**src/rtl/fetch_pkg.sv**
```systemverilog
`default_nettype none
// ============================================================================
// fetch_pkg : shared widths, constants and entry types for the fetch stage
// Rev 1.0
// ============================================================================
package fetch_pkg;

  localparam int XLEN = 32;

  localparam logic [XLEN-1:0] NOP_INSTR_DEFAULT = 32'h0000_0000;
  localparam logic [XLEN-1:0] MISALIGN_MASK     = 32'h0000_0003;

  typedef struct packed {
    logic [XLEN-1:0] pc;
    logic            misalign;
  } trk_entry_t;

  typedef struct packed {
    logic [XLEN-1:0] instr;
    logic [XLEN-1:0] pc;
    logic            misalign;
  } buf_entry_t;

  function automatic logic is_misaligned(input logic [XLEN-1:0] addr);
    return (addr & MISALIGN_MASK) != '0;
  endfunction

endpackage
`default_nettype wire

```
**src/rtl/fetch_fifo.sv**
```systemverilog
`default_nettype none
// ============================================================================
// fetch_fifo : small power-of-two FIFO with occupancy count and bulk clear
// Rev 1.0
// ============================================================================
module fetch_fifo #(
  parameter int WIDTH = 32,
  parameter int DEPTH = 2,
  parameter int CNT_W = $clog2(DEPTH) + 1
) (
  input  logic             clk,
  input  logic             rst,
  input  logic             clear,
  input  logic             push,
  input  logic [WIDTH-1:0] push_data,
  input  logic             pop,
  output logic [WIDTH-1:0] head_data,
  output logic [CNT_W-1:0] count
);

  localparam int PTR_W = CNT_W - 1;

  logic [PTR_W-1:0] wr_ptr_q, wr_ptr_d;
  logic [PTR_W-1:0] rd_ptr_q, rd_ptr_d;
  logic [CNT_W-1:0] count_q, count_d;
  logic [WIDTH-1:0] mem_q [DEPTH];
  logic [WIDTH-1:0] mem_d [DEPTH];

  // Pointers wrap for free because DEPTH is a power of two.
  always_comb begin
    wr_ptr_d = wr_ptr_q;
    rd_ptr_d = rd_ptr_q;
    count_d  = count_q;
    mem_d    = mem_q;
    if (clear) begin
      wr_ptr_d = '0;
      rd_ptr_d = '0;
      count_d  = '0;
    end else begin
      if (push) begin
        mem_d[wr_ptr_q] = push_data;
        wr_ptr_d        = wr_ptr_q + PTR_W'(1);
      end
      if (pop) begin
        rd_ptr_d = rd_ptr_q + PTR_W'(1);
      end
      case ({push, pop})
        2'b10:   count_d = count_q + CNT_W'(1);
        2'b01:   count_d = count_q - CNT_W'(1);
        default: count_d = count_q;
      endcase
    end
  end

  always_ff @(posedge clk or posedge rst) begin
    if (rst) begin
      wr_ptr_q <= '0;
      rd_ptr_q <= '0;
      count_q  <= '0;
    end else begin
      wr_ptr_q <= wr_ptr_d;
      rd_ptr_q <= rd_ptr_d;
      count_q  <= count_d;
    end
  end

  always_ff @(posedge clk) begin
    mem_q <= mem_d;
  end

  assign head_data = mem_q[rd_ptr_q];
  assign count     = count_q;

endmodule
`default_nettype wire

```
**src/rtl/instr_fetch_stage.sv**
```systemverilog
`default_nettype none
// ============================================================================
// instr_fetch_stage : credit-limited instruction fetch with flush discard
// Rev 1.0
// ============================================================================
module instr_fetch_stage
  import fetch_pkg::*;
#(
  parameter int              DEPTH     = 2,
  parameter logic [XLEN-1:0] NOP_INSTR = NOP_INSTR_DEFAULT
) (
  input  logic            clk,
  input  logic            rst,
  input  logic [XLEN-1:0] pc_in,
  input  logic            pc_valid,
  output logic            pc_ready,
  output logic            imem_req,
  output logic [XLEN-1:0] imem_addr,
  input  logic            imem_gnt,
  input  logic            imem_rvalid,
  input  logic [XLEN-1:0] imem_rdata,
  input  logic            flush,
  output logic            id_valid,
  input  logic            id_ready,
  output logic [XLEN-1:0] id_instr,
  output logic [XLEN-1:0] id_pc,
  output logic [XLEN-1:0] id_pc_plus4,
  output logic            id_misalign,
  output logic            proto_err
);

  localparam int              CNT_W    = $clog2(DEPTH) + 1;
  localparam logic [CNT_W:0]  CAPACITY = (CNT_W + 1)'(DEPTH);

  logic [CNT_W-1:0] inflight;
  logic [CNT_W-1:0] count;
  logic [CNT_W-1:0] discard_q, discard_d;
  logic             proto_err_q, proto_err_d;
  logic             credit;
  logic             rsp_accept;
  logic             buf_push;
  logic             buf_pop;
  trk_entry_t       trk_push_data, trk_head;
  buf_entry_t       buf_push_data, buf_head;

  // Only registered occupancy feeds credit, so a pop frees a slot one cycle later.
  assign credit     = ({1'b0, inflight} + {1'b0, count}) < CAPACITY;
  assign imem_req   = pc_valid & credit & ~flush & ~rst;
  assign imem_addr  = pc_in & ~MISALIGN_MASK;
  assign pc_ready   = imem_req & imem_gnt;

  assign rsp_accept = imem_rvalid & (inflight != '0);
  assign buf_push   = rsp_accept & (discard_q == '0) & ~flush;
  assign id_valid   = (count != '0);
  assign buf_pop    = id_valid & id_ready & ~flush;

  assign trk_push_data.pc       = pc_in;
  assign trk_push_data.misalign = is_misaligned(pc_in);

  assign buf_push_data.instr    = imem_rdata;
  assign buf_push_data.pc       = trk_head.pc;
  assign buf_push_data.misalign = trk_head.misalign;

  fetch_fifo #(
    .WIDTH ($bits(trk_entry_t)),
    .DEPTH (DEPTH),
    .CNT_W (CNT_W)
  ) u_tracker (
    .clk       (clk),
    .rst       (rst),
    .clear     (1'b0),
    .push      (pc_ready),
    .push_data (trk_push_data),
    .pop       (rsp_accept),
    .head_data (trk_head),
    .count     (inflight)
  );

  fetch_fifo #(
    .WIDTH ($bits(buf_entry_t)),
    .DEPTH (DEPTH),
    .CNT_W (CNT_W)
  ) u_ibuf (
    .clk       (clk),
    .rst       (rst),
    .clear     (flush),
    .push      (buf_push),
    .push_data (buf_push_data),
    .pop       (buf_pop),
    .head_data (buf_head),
    .count     (count)
  );

  // Requests still in flight at a flush must be drained and thrown away.
  always_comb begin
    discard_d = discard_q;
    if (flush) begin
      discard_d = inflight - CNT_W'(rsp_accept);
    end else if (rsp_accept && (discard_q != '0)) begin
      discard_d = discard_q - CNT_W'(1);
    end
  end

  assign proto_err_d = proto_err_q | (imem_rvalid & (inflight == '0));

  always_ff @(posedge clk or posedge rst) begin
    if (rst) begin
      discard_q   <= '0;
      proto_err_q <= 1'b0;
    end else begin
      discard_q   <= discard_d;
      proto_err_q <= proto_err_d;
    end
  end

  always_comb begin
    id_instr    = NOP_INSTR;
    id_pc       = '0;
    id_pc_plus4 = '0;
    id_misalign = 1'b0;
    if (id_valid) begin
      id_instr    = buf_head.instr;
      id_pc       = buf_head.pc;
      id_pc_plus4 = buf_head.pc + XLEN'(4);
      id_misalign = buf_head.misalign;
    end
  end

  assign proto_err = proto_err_q;

endmodule
`default_nettype wire
```
**config.mk**
```make
export PLATFORM = ihp-sg13g2
export DESIGN_NAME = instr_fetch_stage
export DESIGN_NICKNAME = d
export VERILOG_FILES = /design/src/rtl/fetch_pkg.sv /design/src/rtl/fetch_fifo.sv /design/src/rtl/instr_fetch_stage.sv
export SDC_FILE = /design/constraint.sdc
export NUM_CORES = 1
export LEC_CHECK = 0
export BUFFER_PORTS_ARGS = -buffer_cell sg13g2_buf_2
export CORE_ASPECT_RATIO = 0.7
export CORE_MARGIN = 20
export CORE_UTILIZATION = 61
export DETAILED_ROUTE_END_ITERATION = 10
export GPL_ROUTABILITY_DRIVEN = 1
export PLACE_DENSITY = 0.88
export SYNTH_ARGS = -nofsm -noshare
export SYNTH_HDL_FRONTEND = slang
export SYNTH_SLANG_ARGS = --single-unit
```
**constraint.sdc**
```tcl
create_clock -name clk -period 1.95 [get_ports clk]
set_input_delay 0.0975 -clock clk [delete_from_list [all_inputs] [get_ports clk]]
set_output_delay 0.0975 -clock clk [all_outputs]
set_load 0.005 [all_outputs]
```
**ihp-sg13g2_excerpts/config.mk**
```make
# Excerpt of ihp-sg13g2/config.mk
# The design's config.mk overrides what is set with ?=.
export DONT_USE_CELLS += \
sg13g2_lgcp_1 \
sg13g2_sighold \
sg13g2_slgcp_1 \
sg13g2_dfrbp_2
export MIN_ROUTING_LAYER    ?= Metal2
export MAX_ROUTING_LAYER    ?= Metal5
```
**ihp-sg13g2_excerpts/tech.lef**
```lef
# Excerpt of ihp-sg13g2/lef/sg13g2_tech.lef
LAYER Metal2
  TYPE ROUTING ;
  DIRECTION VERTICAL ;
  PITCH 0.48 ;
  WIDTH 0.20 ;
END Metal2
LAYER Metal3
  TYPE ROUTING ;
  DIRECTION HORIZONTAL ;
  PITCH 0.42 ;
  WIDTH 0.20 ;
END Metal3
LAYER Metal4
  TYPE ROUTING ;
  DIRECTION VERTICAL ;
  PITCH 0.48 ;
  WIDTH 0.20 ;
END Metal4
LAYER Metal5
  TYPE ROUTING ;
  DIRECTION HORIZONTAL ;
  PITCH 0.42 ;
  WIDTH 0.20 ;
END Metal5
# Excerpt of ihp-sg13g2/lef/sg13g2_stdcell.lef
SITE CoreSite
  CLASS CORE ;
  SIZE 0.48 BY 3.78 ;
END CoreSite
```
**ihp-sg13g2_excerpts/setRC.tcl**
```tcl
# Excerpt of ihp-sg13g2/setRC.tcl
# Resistance in kohm and capacitance in pF, per um of wire. Final timing uses extracted values instead.
set_layer_rc -layer Metal2 -resistance 2.53519E-03 -capacitance 1.69121E-04
set_layer_rc -layer Metal3 -resistance 1.54329E-03 -capacitance 1.82832E-04
set_layer_rc -layer Metal4 -resistance 6.31424E-04 -capacitance 1.66454E-04
set_layer_rc -layer Metal5 -resistance 6.84051E-04 -capacitance 8.57431E-05
set_wire_rc -signal -resistance 2.07259E-03 -capacitance 1.73072E-04
set_wire_rc -clock -resistance 2.48603E-03 -capacitance 1.44812E-04
```
**ihp-sg13g2_excerpts/cells.lib**
```liberty
/* Excerpt of the cell library that the flow read, with its values unchanged. Cells: for some kinds
   of gate, the type with the most instances after synthesis of run 1. Some cells of the worst setup
   path after synthesis of run 1 are included. Some of that path's arcs have their delay table, in
   full. Everything else is left out. */
/* ihp-sg13g2/lib/sg13g2_stdcell_typ_1p20V_25C.lib */
library (sg13g2_stdcell_typ_1p20V_25C) {
  delay_model : table_lookup;
  capacitive_load_unit (1,pf);
  leakage_power_unit : "1pW";
  time_unit : "1ns";
  voltage_unit : "1V";
  input_threshold_pct_fall : 50;
  input_threshold_pct_rise : 50;
  nom_temperature : 25;
  nom_voltage : 1.2;
  output_threshold_pct_fall : 50;
  output_threshold_pct_rise : 50;
  slew_lower_threshold_pct_fall : 20;
  slew_lower_threshold_pct_rise : 20;
  slew_upper_threshold_pct_fall : 80;
  slew_upper_threshold_pct_rise : 80;
  operating_conditions (sg13g2_stdcell_typ_1p20V_25C) {
    process : 1;
    temperature : 25;
    voltage : 1.2;
  }
  lu_table_template (TIMING_DELAY_7x7ds1) {
    variable_1 : input_net_transition;
    variable_2 : total_output_net_capacitance;
  }
  cell (sg13g2_a21oi_1) {
    area : 9.072;
    cell_leakage_power : 114.477;
    pin (Y) {
      direction : "output";
      function : "!((A1*A2)+B1)";
    }
    pin (A1) {
      direction : "input";
      capacitance : 0.00301392;
    }
    pin (A2) {
      direction : "input";
      capacitance : 0.00304949;
    }
    pin (B1) {
      direction : "input";
      capacitance : 0.00287829;
    }
  }
  cell (sg13g2_buf_16) {
    area : 45.36;
    pin (X) {
      direction : "output";
      function : "A";
      timing () {
        related_pin : "A";
        timing_sense : positive_unate;
        timing_type : combinational;
        cell_rise (TIMING_DELAY_7x7ds1) {
          index_1 ("0.0186, 0.0966, 0.174, 0.3294, 0.6408, 1.263, 2.5074");
          index_2 ("0.001, 0.3744, 0.624, 1.0368, 1.728, 2.88, 4.8");
          values ( \
            "0.0559696, 0.129942, 0.174003, 0.246122, 0.366899, 0.567565, 0.901839", \
            "0.09361, 0.168776, 0.212744, 0.284899, 0.405533, 0.606663, 0.940961", \
            "0.118026, 0.195208, 0.238981, 0.311206, 0.431669, 0.632459, 0.966917", \
            "0.153532, 0.234971, 0.278392, 0.350112, 0.470125, 0.670778, 1.00496", \
            "0.20233, 0.294003, 0.336776, 0.408536, 0.527923, 0.72739, 1.06152", \
            "0.267844, 0.375442, 0.419163, 0.490642, 0.60992, 0.808407, 1.14129", \
            "0.357741, 0.487835, 0.534002, 0.609052, 0.728364, 0.926306, 1.25873" \
          );
        }
      }
    }
    pin (A) {
      direction : "input";
      capacitance : 0.0170499;
    }
  }
  cell (sg13g2_dfrbpq_1) {
    area : 48.9888;
    cell_leakage_power : 510.516;
    pin (Q) {
      direction : "output";
      function : "IQ";
    }
    pin (CLK) {
      direction : "input";
      capacitance : 0.00276968;
    }
    pin (D) {
      direction : "input";
      capacitance : 0.00141962;
    }
    pin (RESET_B) {
      direction : "input";
      capacitance : 0.00508666;
    }
    ff (IQ,IQN) {
      clear : "RESET_B'";
      clocked_on : "CLK";
      next_state : "D";
    }
  }
  cell (sg13g2_mux2_1) {
    area : 18.144;
    cell_leakage_power : 246.339;
    pin (X) {
      direction : "output";
      function : "(!S*A0)+(S*A1)";
    }
    pin (A0) {
      direction : "input";
      capacitance : 0.00278055;
    }
    pin (A1) {
      direction : "input";
      capacitance : 0.00288461;
    }
    pin (S) {
      direction : "input";
      capacitance : 0.00505031;
    }
  }
  cell (sg13g2_nand2_1) {
    area : 7.2576;
    cell_leakage_power : 81.2456;
    pin (Y) {
      direction : "output";
      function : "!(A*B)";
    }
    pin (A) {
      direction : "input";
      capacitance : 0.00288593;
    }
    pin (B) {
      direction : "input";
      capacitance : 0.00297812;
    }
  }
  cell (sg13g2_nor4_2) {
    area : 21.7728;
    pin (Y) {
      direction : "output";
      function : "!(A+B+C+D)";
      timing () {
        related_pin : "B";
        timing_sense : negative_unate;
        timing_type : combinational;
        cell_rise (TIMING_DELAY_7x7ds1) {
          index_1 ("0.0186, 0.0966, 0.174, 0.3294, 0.6408, 1.263, 2.5074");
          index_2 ("0.001, 0.0468, 0.078, 0.1296, 0.216, 0.36, 0.6");
          values ( \
            "0.106402, 0.381209, 0.565723, 0.870422, 1.38039, 2.23012, 3.64633", \
            "0.131772, 0.407908, 0.592791, 0.898184, 1.40872, 2.25888, 3.6756", \
            "0.148284, 0.429142, 0.614416, 0.91995, 1.43094, 2.28123, 3.69725", \
            "0.171035, 0.469407, 0.655678, 0.961455, 1.47611, 2.32276, 3.73989", \
            "0.198486, 0.541047, 0.735455, 1.04524, 1.55715, 2.40812, 3.82583", \
            "0.229612, 0.652975, 0.869757, 1.19948, 1.724, 2.5772, 3.99471", \
            "0.283305, 0.82364, 1.08197, 1.45514, 2.02385, 2.90841, 4.33699" \
          );
        }
      }
    }
    pin (A) {
      direction : "input";
      capacitance : 0.00575888;
    }
    pin (B) {
      direction : "input";
      capacitance : 0.00571716;
    }
    pin (C) {
      direction : "input";
      capacitance : 0.00567206;
    }
    pin (D) {
      direction : "input";
      capacitance : 0.00553397;
    }
  }
}
```
# Word level (Yosys, flattened, before mapping)
# Cells that the tools add are included.
# word_totals
register_bits	207
inputBits	71
# classes
muxes	25
add_sub_neg	12
n_reduce_logical	15
bitwise_logic	17
order_cmp	7
n_eq_ne	4
# op_table
operator	count
65-bit two-way mux	4
33-bit two-way mux	4
130-bit bitwise mux	1
32-bit two-way mux	3
66-bit bitwise mux	1
65-bit demux with 1-bit select	1
33-bit demux with 1-bit select	1
32-bit by 3-bit adder with 32-bit output (second input constant)	1
32-bit nonzero test	1
2-bit nonzero test	7
1-bit bitwise AND	10
2-bit >= comparator (second input constant)	4
1-bit NOT with 2-bit output	4
2-bit one-hot mux with 2 select lines	2
2-bit two-way mux	3
2-bit by 1-bit subtractor with 2-bit output (second input constant)	3
1-bit two-way mux	5
1-bit adder (second input constant)	4
2-bit by 1-bit adder with 2-bit output (second input constant)	2
2-bit by 1-bit == test with 1-bit output (second input constant)	2
2-bit == test (second input constant)	2
2-bit zero test	2
2-bit by 1-bit less-than comparator with 1-bit output (second input constant)	2
2-bit by 2-bit adder with 3-bit output	1
7 further kinds	10

# Longest topological paths before layout
# Gate-level depths: netlist of run 1.
# depth
depth_word	8
mapped_depth	10
ltp_nobuf	6

# Hierarchy
# A second synthesis of run 1 with hierarchy kept.
# hier_totals
hier_cells	831
area_unflattened_um2	18887.8
# modules_own_cells
mod	instances	seq_area_each_um2	area_each_um2	cells_per_inst
fetch_fifo (u_ibuf)	1	6564.5	10730.3	372
fetch_fifo (u_tracker)	1	3429.2	5566.5	198
instr_fetch_stage	1	147.0	2590.9	261

# Worst setup path after synthesis of run 1
# OpenSTA, ideal clock, no wires.
# synth_timing
path_type	flip-flop to output port
startpoint	register u_ibuf.rd_ptr_q
endpoint	output port id_pc_plus4[18]
slack_ps	612
stages_incl_launch_ff	10
t_arrival_ps	1241
path_buffers	3
t_required_ps	1852
path_cell_list	dfrbpq_1 > buf_16 > buf_16 > buf_16 > nand3_1 > o21ai_1 > nand4_1 > nor4_2 > xnor2_1 > and2_1
# synth_between
elab_chain_cells	6
# synth_lines
element	line	rtl
start: declaration	fetch_fifo.sv:24	logic [PTR_W-1:0] rd_ptr_q, rd_ptr_d;
start signal: assignment	fetch_fifo.sv:62	rd_ptr_q <= rd_ptr_d;
1-bit NOT with 2-bit output (not written as such)	fetch_fifo.sv:71	assign head_data = mem_q[rd_ptr_q];
65-bit two-way mux (not written as such) (3 in a row)	fetch_fifo.sv:71	
32-bit by 3-bit adder with 32-bit output	instr_fetch_stage.sv:124	id_pc_plus4 = buf_head.pc + XLEN'(4);
32-bit two-way mux	instr_fetch_stage.sv:121	if (id_valid) begin
end: declaration	instr_fetch_stage.sv:27	output logic [XLEN-1:0] id_pc_plus4,
# No other way between the ends. The select of a mux whose other input is x is not followed.

# Worst setup path in the final report of run 1
# layout_timing
startpoint	register u_ibuf.rd_ptr_q
endpoint	output port id_pc_plus4[25]
# The elaborated chain is that of the path after synthesis.

# Cells and area after synthesis of run 1, for the excerpt's cell types
# synth_cell_usage
cell_type	count	area_um2
dfrbpq_1	207	10140.7
mux2_1	146	2649.0
a21oi_1	122	1106.8
nand2_1	92	667.7
buf_16	3	136.1
nor4_2	2	43.5
types not in the excerpt (28)	457	4183.9
total	1029	18927.7

# Slew, load and delay along the worst setup path after synthesis of run 1
# OpenSTA, ideal clock, no wires.
# synth_path_start
path_type	flip-flop to output port
launch_clk_at_ns	0.0000
# synth_arcs
cell_type	pins	edge_in_out	input_transition_ns	load_cap_pF	cell_delay_ns
dfrbpq_1	CLK->Q	rise->rise	0.0000	0.0298	0.2302
buf_16	A->X	rise->rise	0.1288	0.0453	0.1128
buf_16	A->X	rise->rise	0.0302	0.0460	0.0705
buf_16	A->X	rise->rise	0.0259	0.0382	0.0668
nand3_1	A->Y	rise->fall	0.0238	0.0031	0.0586
o21ai_1	B1->Y	fall->rise	0.0551	0.0031	0.0456
nand4_1	D->Y	rise->fall	0.0705	0.0171	0.2294
nor4_2	B->Y	fall->rise	0.2197	0.0087	0.2028
xnor2_1	A->Y	rise->rise	0.1472	0.0026	0.1227
and2_1	B->X	rise->rise	0.0647	0.0050	0.1015
# synth_capture
t_arrival_ns	1.2410
t_required_ns	1.8525
slack_ns	0.6115

==> metrics.txt, run 1 <==
fillcell total=1098; # Taps=0; vias in the first global route=8781; clk_skew=0.0118 ns; Clock Latency Late Sink=0.30 ns; Routed wire per std cell=26.7 um; Yosys cell types=34; max-fanout violation count=0; Leakage=567 nW; Placed Cells=1425; synth-to-layout area growth=28.8%; Worst Setup SP=u_ibuf.rd_ptr_q$_DFFE_PP0P_; Int Pwr=0.0113 W; Post-synth top cells=207 x dfrbpq_1, 146 x mux2_1, 122 x a21oi_1, 92 x nand2_1, 81 x nor2_1; gr usage total=10.9%; Design Power=0.0145 W; simple-gate share of the synthesized area=15.6%; Pins Over Slew Limit=0; Yosys reg bits=207; Sw Ratio=21.7%; predominant post-synthesis flop cell=dfrbpq_1; Synth area leaders=dfrbpq_1 54%, mux2_1 14%, a21oi_1 5.8%; TritonRoute pass-1 iters=4; yosys warns=1; cell area after layout=24400 um2; Core Area=30200 um2; initial antenna violation count=0; final setup fails=0; largest family of logic cells by synthesized area=simple AND/OR/NAND/NOR gates; CTS tree=built; share of layout cells above drive strength 1=18.5%; fin crit share=96.4%; H-tree levels=2; Hold Startpoint=pc_in[16]; drt drc=0; die width=251 um; Congestion Overflow GR=0; sequential share of the synthesized area=53.6%; Req. time, crit path=1.85 ns; via count=8516; Die Y=187 um; DRT iter0 DRCs=401; Slew Limit Headroom=87.8%; worst r2r src=u_ibuf.count[0]$_DFFE_PP0P_; Metal2 WL=22.0 mm; Yosys top cell by area=dfrbpq_1; Hold Crit Class=input port to register; I/O Buffers=201; Root Buffer=buf_8; Rows=38; first-pass GRT wire length=61.0 mm; Tmin final=1.88 ns; ant diodes=0; Initial Utilization=62.7%; setup_tns=0 ns; Routed Antenna Nets=0; Metal4 routed WL=1.06 mm; top-area cell type share of the netlist area=53.6%; full die area=46900 um2; combinational share of power=18.9%; clk slew on worst S/H paths=0.03 ns; post-route insts no fill=1517; Max Cap Violations=0; # clock sinks=207; GP Congestion=0.515; largest net degree at the start of global routing=9; compound-gate portion of the synthesized area=8.85%; RSZ-0062 raised after global routing=yes; xor/xnor share of the synthesized area=1.99%; I/O Pins=204; Flop pwr share=57.0%; Worst Tran Pin Value=0.306 ns; detailed-placement wirelength estimate=30.3 mm; Critical Path AT=1.78 ns; CP Launch Type=register; clock buffer depth=3; Metal3 routed WL=17.4 mm; Synth Instances=1029; Clock Power Share=24.0%; mux cell area share after synthesis=14.2%; pre-CTS setup slack=0.160 ns; CP max FO=8; Setup CP Type=register to output port; nets=1587; most numerous cell in the Yosys netlist=dfrbpq_1; synthesized cell area=18900 um2; Crit. End Element=output port; Total Wirelength=40.5 mm; CTS buffer count=31; placed cell areas=22000 um2; average size of a mapped cell=18.4 um2; Setup WS post-layout=0.0706 ns; Fin. Hold Viols=0; NetSw=0.00314 W; status=complete, no violations; via density per instance=5.61; maximum clock frequency=532 MHz; Peak VDD IR=10.8 mV; Cell Pwr Density=593 nW/um2
[through the flow]
step / hold WS, ns / utilization (%)
final: 0.0132 / 80.7
after global placement: 0.272 / 72.8
after global routing: 0.000520 / 80.7
after CTS: 0.0000814 / 79.9
after floorplan: 0.179 / -
after detailed placement: 0.276 / 72.8
[final cells by class]
| cell class | count | area (um2) | share of cell area (%) |
|---|---|---|---|
| tie cells | 198 | 1440 | 5.90 |
| flip-flops and latches | 207 | 10100 | 41.6 |
| multi-input cells | 701 | 7710 | 31.6 |
| clock buffers | 33 | 1390 | 5.70 |
| inverters | 12 | 65.3 | 0.268 |
| clock inverters | 1 | 5.44 | 0.0223 |
| repair buffers | 365 | 3620 | 14.9 |
[power groups by stage]
| stage | Clock [W] | Combinational (W) | Sequential, W |
|---|---|---|---|
| finish | 0.00347 | 0.00274 | 0.00825 |
| CTS | 0.00348 | 0.00265 | 0.00825 |
| floorplan | 0 | 0.00196 | 0.00806 |
| global placement | 0 | 0.00245 | 0.00823 |
| global route | 0.00363 | 0.00299 | 0.00836 |
| detailed placement | 0 | 0.00255 | 0.00828 |
[flip-flops by register name, indices dropped and copies added (netlist names)]
name	flops
discard_q	2
proto_err	1
u_ibuf.count	2
u_ibuf.mem_q	130
u_ibuf.rd_ptr_q	1
u_ibuf.wr_ptr_q	1
u_tracker.count	2
u_tracker.mem_q	66
u_tracker.rd_ptr_q	1
u_tracker.wr_ptr_q	1
[layer usage]
metal   global-route usage [%]  part of all wire (%)  up-vias
Metal4                  0.0823                   2.6        3
Metal3                    17.1                    43      178
Metal1                       -                     -     4375
Metal2                    27.3                    54     3960
Metal5                       0                 0.044        -
[cell families after synthesis]
| family | Yosys count |
|---|---|
| multiplexers | 148 |
| AND/OR/NAND/NOR | 346 |
| AO/OA/AOI/OAI | 181 |
| flip-flops | 207 |
| buffers and inverters | 119 |
| other | 2 |
| XOR/XNOR | 26 |
[cells in the final DEF, fill, tap and decap left out, types with 2 or more instances in the layout]
cell / synthesis / layout
a21o_1: 7 / 7
a21oi_1: 122 / 122
a22oi_1: 4 / 4
and2_1: 24 / 24
and2_2: 2 / 2
and3_1: 3 / 3
buf_1: 72 / 91
buf_16: 3 / 30
buf_2: 25 / 218
buf_4: 4 / 5
buf_8: 3 / 8
dfrbpq_1: 207 / 206
dlygate4sd3_1: 0 / 46
inv_1: 12 / 13
mux2_1: 146 / 145
mux2_2: 2 / 3
nand2_1: 92 / 92
nand2_2: 2 / 2
nand2b_1: 47 / 47
nand3_1: 16 / 16
nand3b_1: 6 / 6
nand4_1: 7 / 7
nor2_1: 81 / 79
nor2_2: 1 / 3
nor2b_1: 43 / 43
nor3_1: 12 / 11
nor3_2: 6 / 7
nor4_2: 2 / 2
o21ai_1: 48 / 48
tiehi: 1 / 196
tielo: 1 / 2
xnor2_1: 17 / 17
xor2_1: 9 / 9
[critical path, stage by stage (launching register included)]
cell and delay (ns):
dfrbpq_2 0.22, buf_8 0.11, nand2b_1 0.11, o21ai_1 0.20
nand4_1 0.19, buf_4 0.14, buf_16 0.08, nor2_2 0.09
nand3_1 0.11, mux2_1 0.15, buf_2 0.08
[repair_timing]
action / CTS / global route
setup buffers: 7 / 5
endpoints found under the setup margin: 16 / 14
hold endpoints to repair: 62 / 5
pin swaps: 4 / 13
hold buffers: 41 / 5
gates resized for setup: 4 / 20
[final timing paths]
kind | cells after the start | slack [ns] | endpoint
worst max-delay path | 10 | 0.07 | id_pc_plus4[25]
worst min-delay path | 2 | 0.01 | u_tracker.mem_q[50]$_DFFE_PP_
worst max register to register | 7 | 0.36 | u_tracker.mem_q[57]$_DFFE_PP_
worst min register to register | 2 | 0.28 | u_ibuf.mem_q[17]$_DFFE_PP_
max in group asynchronous | 3 | 1.52 | u_ibuf.count[0]$_DFFE_PP0P_
min in group asynchronous | 2 | 0.08 | proto_err$_DFF_PP0_
Power figures use the tool's default switching activity.
==> inputs of run 2 (changes only) <==
- CORE_MARGIN: 20 -> not set
==> metrics.txt, run 2 (synthesis gave the netlist of run 1 again) <==
Metal2 WL=21.8 mm (was 22.0 mm); CTS buffer count=31 (unchanged); via density per instance=5.48 (was 5.61); Biggest register=u_ibuf.mem_q (unchanged); TritonRoute pass-1 iters=5 (was 4); Routed Antenna Nets=0 (unchanged); Critical Path AT=1.80 ns (was 1.78 ns); Congestion Overflow GR=0 (unchanged); Worst Tran Pin Value=0.276 ns (was 0.306 ns); Initial Utilization=62.7% (unchanged); H-tree levels=2 (unchanged); Peak VDD IR=7.19 mV (was 10.8 mV); GP Congestion=0.544 (was 0.515); Leakage=561 nW (was 567 nW); Routed wire per std cell=25.8 um (was 26.7 um); clk_skew=0.00959 ns (was 0.0118 ns); Max Cap Violations=0 (unchanged); Crit. End Element=output port (unchanged); Cell Pwr Density=591 nW/um2 (was 593 nW/um2); Pins Over Slew Limit=0 (unchanged); largest net degree at the start of global routing=9 (unchanged); commonest non-fill, non-tap cells in the layout=213 x buf_2, 206 x dfrbpq_1, 196 x tiehi (was 218 x buf_2, 206 x dfrbpq_1, 196 x tiehi); via count=8382 (was 8516); CTS tree=built (unchanged); Core Area=30200 um2 (unchanged); fin crit share=97.1% (was 96.4%); maximum clock frequency=528 MHz (was 532 MHz); full die area=44800 um2 (was 46900 um2); Hold Crit Class=input port to register (unchanged); Root Buffer=buf_8 (unchanged); final setup fails=0 (unchanged); vias in the first global route=8762 (was 8781); ant diodes=0 (unchanged); Setup WS post-layout=0.0571 ns (was 0.0706 ns); initial antenna violation count=0 (unchanged); gr usage total=11.2% (was 10.9%); # Taps=0 (unchanged); flop-to-flop setup slack=0.25 ns (was 0.36 ns); # clock sinks=207 (unchanged); nets=1599 (was 1587); first-pass GRT wire length=60.0 mm (was 61.0 mm); Die Y=182 um (was 187 um); Rows=38 (unchanged); detailed-placement wirelength estimate=29.9 mm (was 30.3 mm); synth-to-layout area growth=29.1% (was 28.8%); share of layout cells above drive strength 1=18.1% (was 18.5%); CP max FO=8 (unchanged); max-fanout violation count=0 (unchanged); max reg flops=130 (unchanged); I/O Pins=204 (unchanged); clock buffer depth=3 (unchanged); Req. time, crit path=1.85 ns (about the same); Fin. Hold Viols=0 (unchanged); Design Power=0.0144 W (was 0.0145 W); Metal3 routed WL=16.4 mm (was 17.4 mm); I/O Buffers=201 (unchanged); Tmin final=1.89 ns (was 1.88 ns); pre-CTS setup slack=0.196 ns (was 0.160 ns); Metal4 routed WL=1.25 mm (was 1.06 mm); setup_tns=0 ns (unchanged); Clock Latency Late Sink=0.29 ns (was 0.30 ns); Regs by FF count=u_ibuf.mem_q (130), u_tracker.mem_q (66) (unchanged); Total Wirelength=39.4 mm (was 40.5 mm); Setup CP Type=register to output port (unchanged); Slew Limit Headroom=89.0% (was 87.8%); die width=246 um (was 251 um); drt drc=0 (unchanged); DRT iter0 DRCs=494 (was 401); Top Metal Used=Metal5 (unchanged); status=complete, no violations (unchanged); most common cell after layout, fill and taps aside=buf_2 (unchanged); clk slew on worst S/H paths=0.03 ns (about the same); CP Launch Type=register (unchanged)
-- run 2: layout make-up --
cell class              count  area [um2]
flip-flops and latches    207       10100
multi-input cells         701        7700
fillers                  1116        5770
repair buffers            377        3690
tie cells                 198        1440
clock buffers              33        1390
inverters                  12        65.3
clock inverters             1        5.44
-- run 2: path summary, 6_finish.rpt --
check                                          startpoint                            end  cells past startpoint
setup / recovery              u_ibuf.rd_ptr_q$_DFFE_PP0P_                id_pc_plus4[18]                     10
hold / removal                                  pc_in[17]  u_tracker.mem_q[51]$_DFFE_PP_                      2
setup reg to reg           u_tracker.count[1]$_DFFE_PP0P_     u_ibuf.mem_q[72]$_DFFE_PP_                      8
hold reg to reg                 u_ibuf.mem_q[7]$_DFFE_PP_      u_ibuf.mem_q[7]$_DFFE_PP_                      2
max in group asynchronous                             rst    u_ibuf.wr_ptr_q$_DFFE_PP0P_                      3
min in group asynchronous                             rst       discard_q[1]$_DFFE_PP0P_                      2
-- run 2: per-layer routing --
layer   GRT usage (%)  vias to the layer above
Metal5              0                        -
Metal4          0.206                        2
Metal3           17.1                      215
Metal2           28.8                     3758
Metal1              -                     4407
-- run 2: worst max-delay path, cell delays in order (launching register included) --
cell      delay, ns
dfrbpq_2       0.23
buf_2          0.13
nand4_1        0.12
o21ai_1        0.10
buf_1          0.17
nand4_1        0.15
buf_4          0.13
nor4_2         0.17
xnor2_1        0.13
and2_1         0.10
buf_2          0.07
-- run 2: power breakdown --
part / switching (W) / total (W) / internal [W]
registers: 0.000582 / 0.00826 / 0.00768
clock network: 0.00119 / 0.00346 / 0.00226
logic: 0.00133 / 0.00273 / 0.00140
-- run 2: what timing repair did --
item	CTS	global route
setup endpoints to repair	15	11
pin swaps	2	5
setup buffers	2	14
resized for setup	6	13
hold buffers	39	11
hold endpoints to repair	60	15
-- run 2: metrics by stage --
stage	utilization (%)	hold WS (ns)	instance area, um2	instances
2_1_floorplan	-	0.179	20400	1225
3_3_place_gp	72.9	0.273	22000	1429
5_1_grt	80.9	-0.00129	24400	1529
3_5_place_dp	72.9	0.275	22000	1429
6_report	80.9	0.0175	24400	1529
4_1_cts	79.8	0.0000785	24100	1504
==> inputs of run 3 (changes only) <==
==> constraint.sdc (replaced) <==
create_clock -name clk -period 1.95 [get_ports clk]
set_input_delay 0.39 -clock clk [delete_from_list [all_inputs] [get_ports clk]]
set_output_delay 0.39 -clock clk [all_outputs]
set_load 0.005 [all_outputs]
==> metrics.txt, run 3 (synthesis gave the netlist of run 1 again) <==
status=finished with violations (was complete, no violations); failing checks=negative setup slack; Slowest cell on crit path=dfrbpq_2 (unchanged); final setup fails=19 (was 0); pre-CTS setup slack=0.0138 ns (was 0.196 ns); # Taps=0 (unchanged); Rows=38 (unchanged); Setup WS post-layout=-0.181 ns (was 0.0571 ns); Biggest register=u_ibuf.mem_q (unchanged); full die area=44800 um2 (unchanged); TritonRoute pass-1 iters=5 (unchanged); share of layout cells above drive strength 1=20.8% (was 18.1%); clk_skew=0.00845 ns (was 0.00959 ns); CP bufs+invs=5 (was 4); CP max FO=8 (unchanged); Peak VDD IR=14.8 mV (was 7.19 mV); RSZ-0062 raised after global routing=yes; clock buffer depth=3 (unchanged); largest net degree at the start of global routing=9 (unchanged); vias in the first global route=8665 (was 8762); Die Y=182 um (unchanged); via density per instance=5.57 (was 5.48); Routed wire per std cell=25.9 um (was 25.8 um); combinational share of power=19.1% (was 18.9%); first-pass GRT wire length=59.9 mm (was 60.0 mm); crit-path most repeated cell=buf_2; Core Area=30200 um2 (unchanged); Root Buffer=buf_8 (unchanged); Pins Over Slew Limit=0 (unchanged); gr usage total=11.1% (was 11.2%); initial antenna violation count=0 (unchanged); Crit. End Element=output port (unchanged); nets=1581 (was 1599); setup_tns=-2.08 ns (was 0 ns); crit-path max cell delay=0.23 ns (about the same); delay-heaviest family, CP=buffers and inverters (was simple AND/OR/NAND/NOR gates); GP Congestion=0.541 (was 0.544); Fin. Hold Viols=0 (unchanged); Req. time, crit path=1.56 ns (was 1.85 ns); DRT iter0 DRCs=465 (was 494); Worst Tran Pin Value=0.278 ns (was 0.276 ns); Clock Latency Late Sink=0.30 ns (was 0.29 ns); Cell Pwr Density=598 nW/um2 (was 591 nW/um2); Fin Hold WS=0.272 ns (was 0.0175 ns); Critical Path AT=1.74 ns (was 1.80 ns); Flop pwr share=57.0% (was 57.2%); Hold Crit Class=input port to register (unchanged); Setup CP Type=register to output port (unchanged); commonest non-fill, non-tap cells in the layout=225 x buf_2, 206 x dfrbpq_1, 196 x tiehi (was 213 x buf_2, 206 x dfrbpq_1, 196 x tiehi); Sw Ratio=21.8% (was 21.5%); maximum clock frequency=469 MHz (was 528 MHz); die width=246 um (unchanged); clk slew on worst S/H paths=0.03 ns (about the same); max reg flops=130 (unchanged); post-layout util=80.2% (was 80.9%); # clock sinks=207 (unchanged); fin crit share=109% (was 97.1%); Total Wirelength=39.2 mm (was 39.4 mm); CTS buffer count=31 (unchanged); drt drc=0 (unchanged); most common cell after layout, fill and taps aside=buf_2 (unchanged); H-tree levels=2 (unchanged); Congestion Overflow GR=0 (unchanged); detailed-placement wirelength estimate=29.9 mm (about the same); Int Pwr=0.0113 W (about the same); ant diodes=0 (unchanged); synth-to-layout area growth=28.0% (was 29.1%); Tmin final=2.13 ns (was 1.89 ns); Clock Power Share=23.9% (about the same); Slew Limit Headroom=88.9% (was 89.0%); I/O Pins=204 (unchanged); Initial Utilization=62.7% (unchanged); via count=8419 (was 8382); Regs by FF count=u_ibuf.mem_q (130), u_tracker.mem_q (66) (unchanged); placed cell areas=22200 um2 (was 22000 um2); ordered list of cells on the worst path=buf_8 > buf_16 > buf_2 > nand4_1 > o21ai_1 > buf_2 > nand3_1 > nor2b_1 > a21oi_1 > nor3_1 > buf_2 (was buf_2 > nand4_1 > o21ai_1 > buf_1 > nand4_1 > buf_4 > nor4_2 > xnor2_1 > and2_1 > buf_2); Leakage=574 nW (was 561 nW); Max Cap Violations=0 (unchanged); I/O Buffers=201 (unchanged); CTS hold repair buffers=0 (was 39); cell area after layout=24200 um2 (was 24400 um2); CTS tree=built (unchanged); max-fanout violation count=0 (unchanged); NetSw=0.00316 W (was 0.00310 W); CP Launch Type=register (unchanged); Routed Antenna Nets=0 (unchanged)
## run 3: cell types whose count changed in the layout (fill, tap and decap cells not counted), sizes merged
cell	change
dlygate4sd3	-50
buf	+32
## run 3: cell type report
class                           count  area [um2]
Clock buffer                       33        1390
Tie cell                          198        1440
Fill cell                        1098        5970
Inverter                           12        65.3
Timing Repair Buffer              359        3410
Clock inverter                      1        5.44
Multi-Input combinational cell    701        7780
Sequential cell                   207       10100
## run 3: power by group through the flow
stage               registers [W]  clock network, W  logic (W)
floorplan                 0.00806                 0    0.00196
global placement          0.00823                 0    0.00247
detailed placement        0.00829                 0    0.00258
CTS                       0.00826           0.00347    0.00269
global route              0.00836           0.00362    0.00306
finish                    0.00826           0.00346    0.00277
## run 3: layer usage
layer   wire length [um]  up-vias  GRT usage (%)
Metal5                22        -              0
Metal4               987        3         0.0393
Metal3             16500      218           17.3
Metal2             21600     3825           28.2
Metal1                 -     4373              -
## run 3: final timing paths
check / start / end / slack, ns / cells past startpoint
max: u_ibuf.rd_ptr_q$_DFFE_PP0P_ / id_pc_plus4[30] / -0.18 / 11
min in group asynchronous: rst / discard_q[0]$_DFFE_PP0P_ / 0.37 / 2
min: imem_rvalid / discard_q[0]$_DFFE_PP0P_ / 0.27 / 2
max in group asynchronous: rst / u_ibuf.count[0]$_DFFE_PP0P_ / 1.23 / 3
min reg2reg: proto_err$_DFF_PP0_ / proto_err$_DFF_PP0_ / 0.28 / 1
max reg2reg: u_tracker.count[0]$_DFFE_PP0P_ / u_tracker.mem_q[57]$_DFFE_PP_ / 0.36 / 8
## run 3: worst reg2reg max path, stage by stage (launching register included)
cell,delay (ns)
dfrbpq_1,0.22
buf_1,0.12
a21o_1,0.12
nor4_2,0.16
nand2_2,0.16
nor2_1,0.12
buf_8,0.13
buf_1,0.23
mux2_1,0.22
## run 3: stage by stage
stage | instances | total power [W]
after floorplan | 1225 | 0.0100
after global routing | 1511 | 0.0150
final | 1511 | 0.0145
after global placement | 1440 | 0.0107
after CTS | 1498 | 0.0144
after detailed placement | 1440 | 0.0109
## run 3: timing repair
item,in CTS,in global routing
pin swaps,22,21
endpoints found under the setup margin,26,33
gates resized for setup,35,32
setup buffers,25,16
endpoints found under the hold margin,0,0
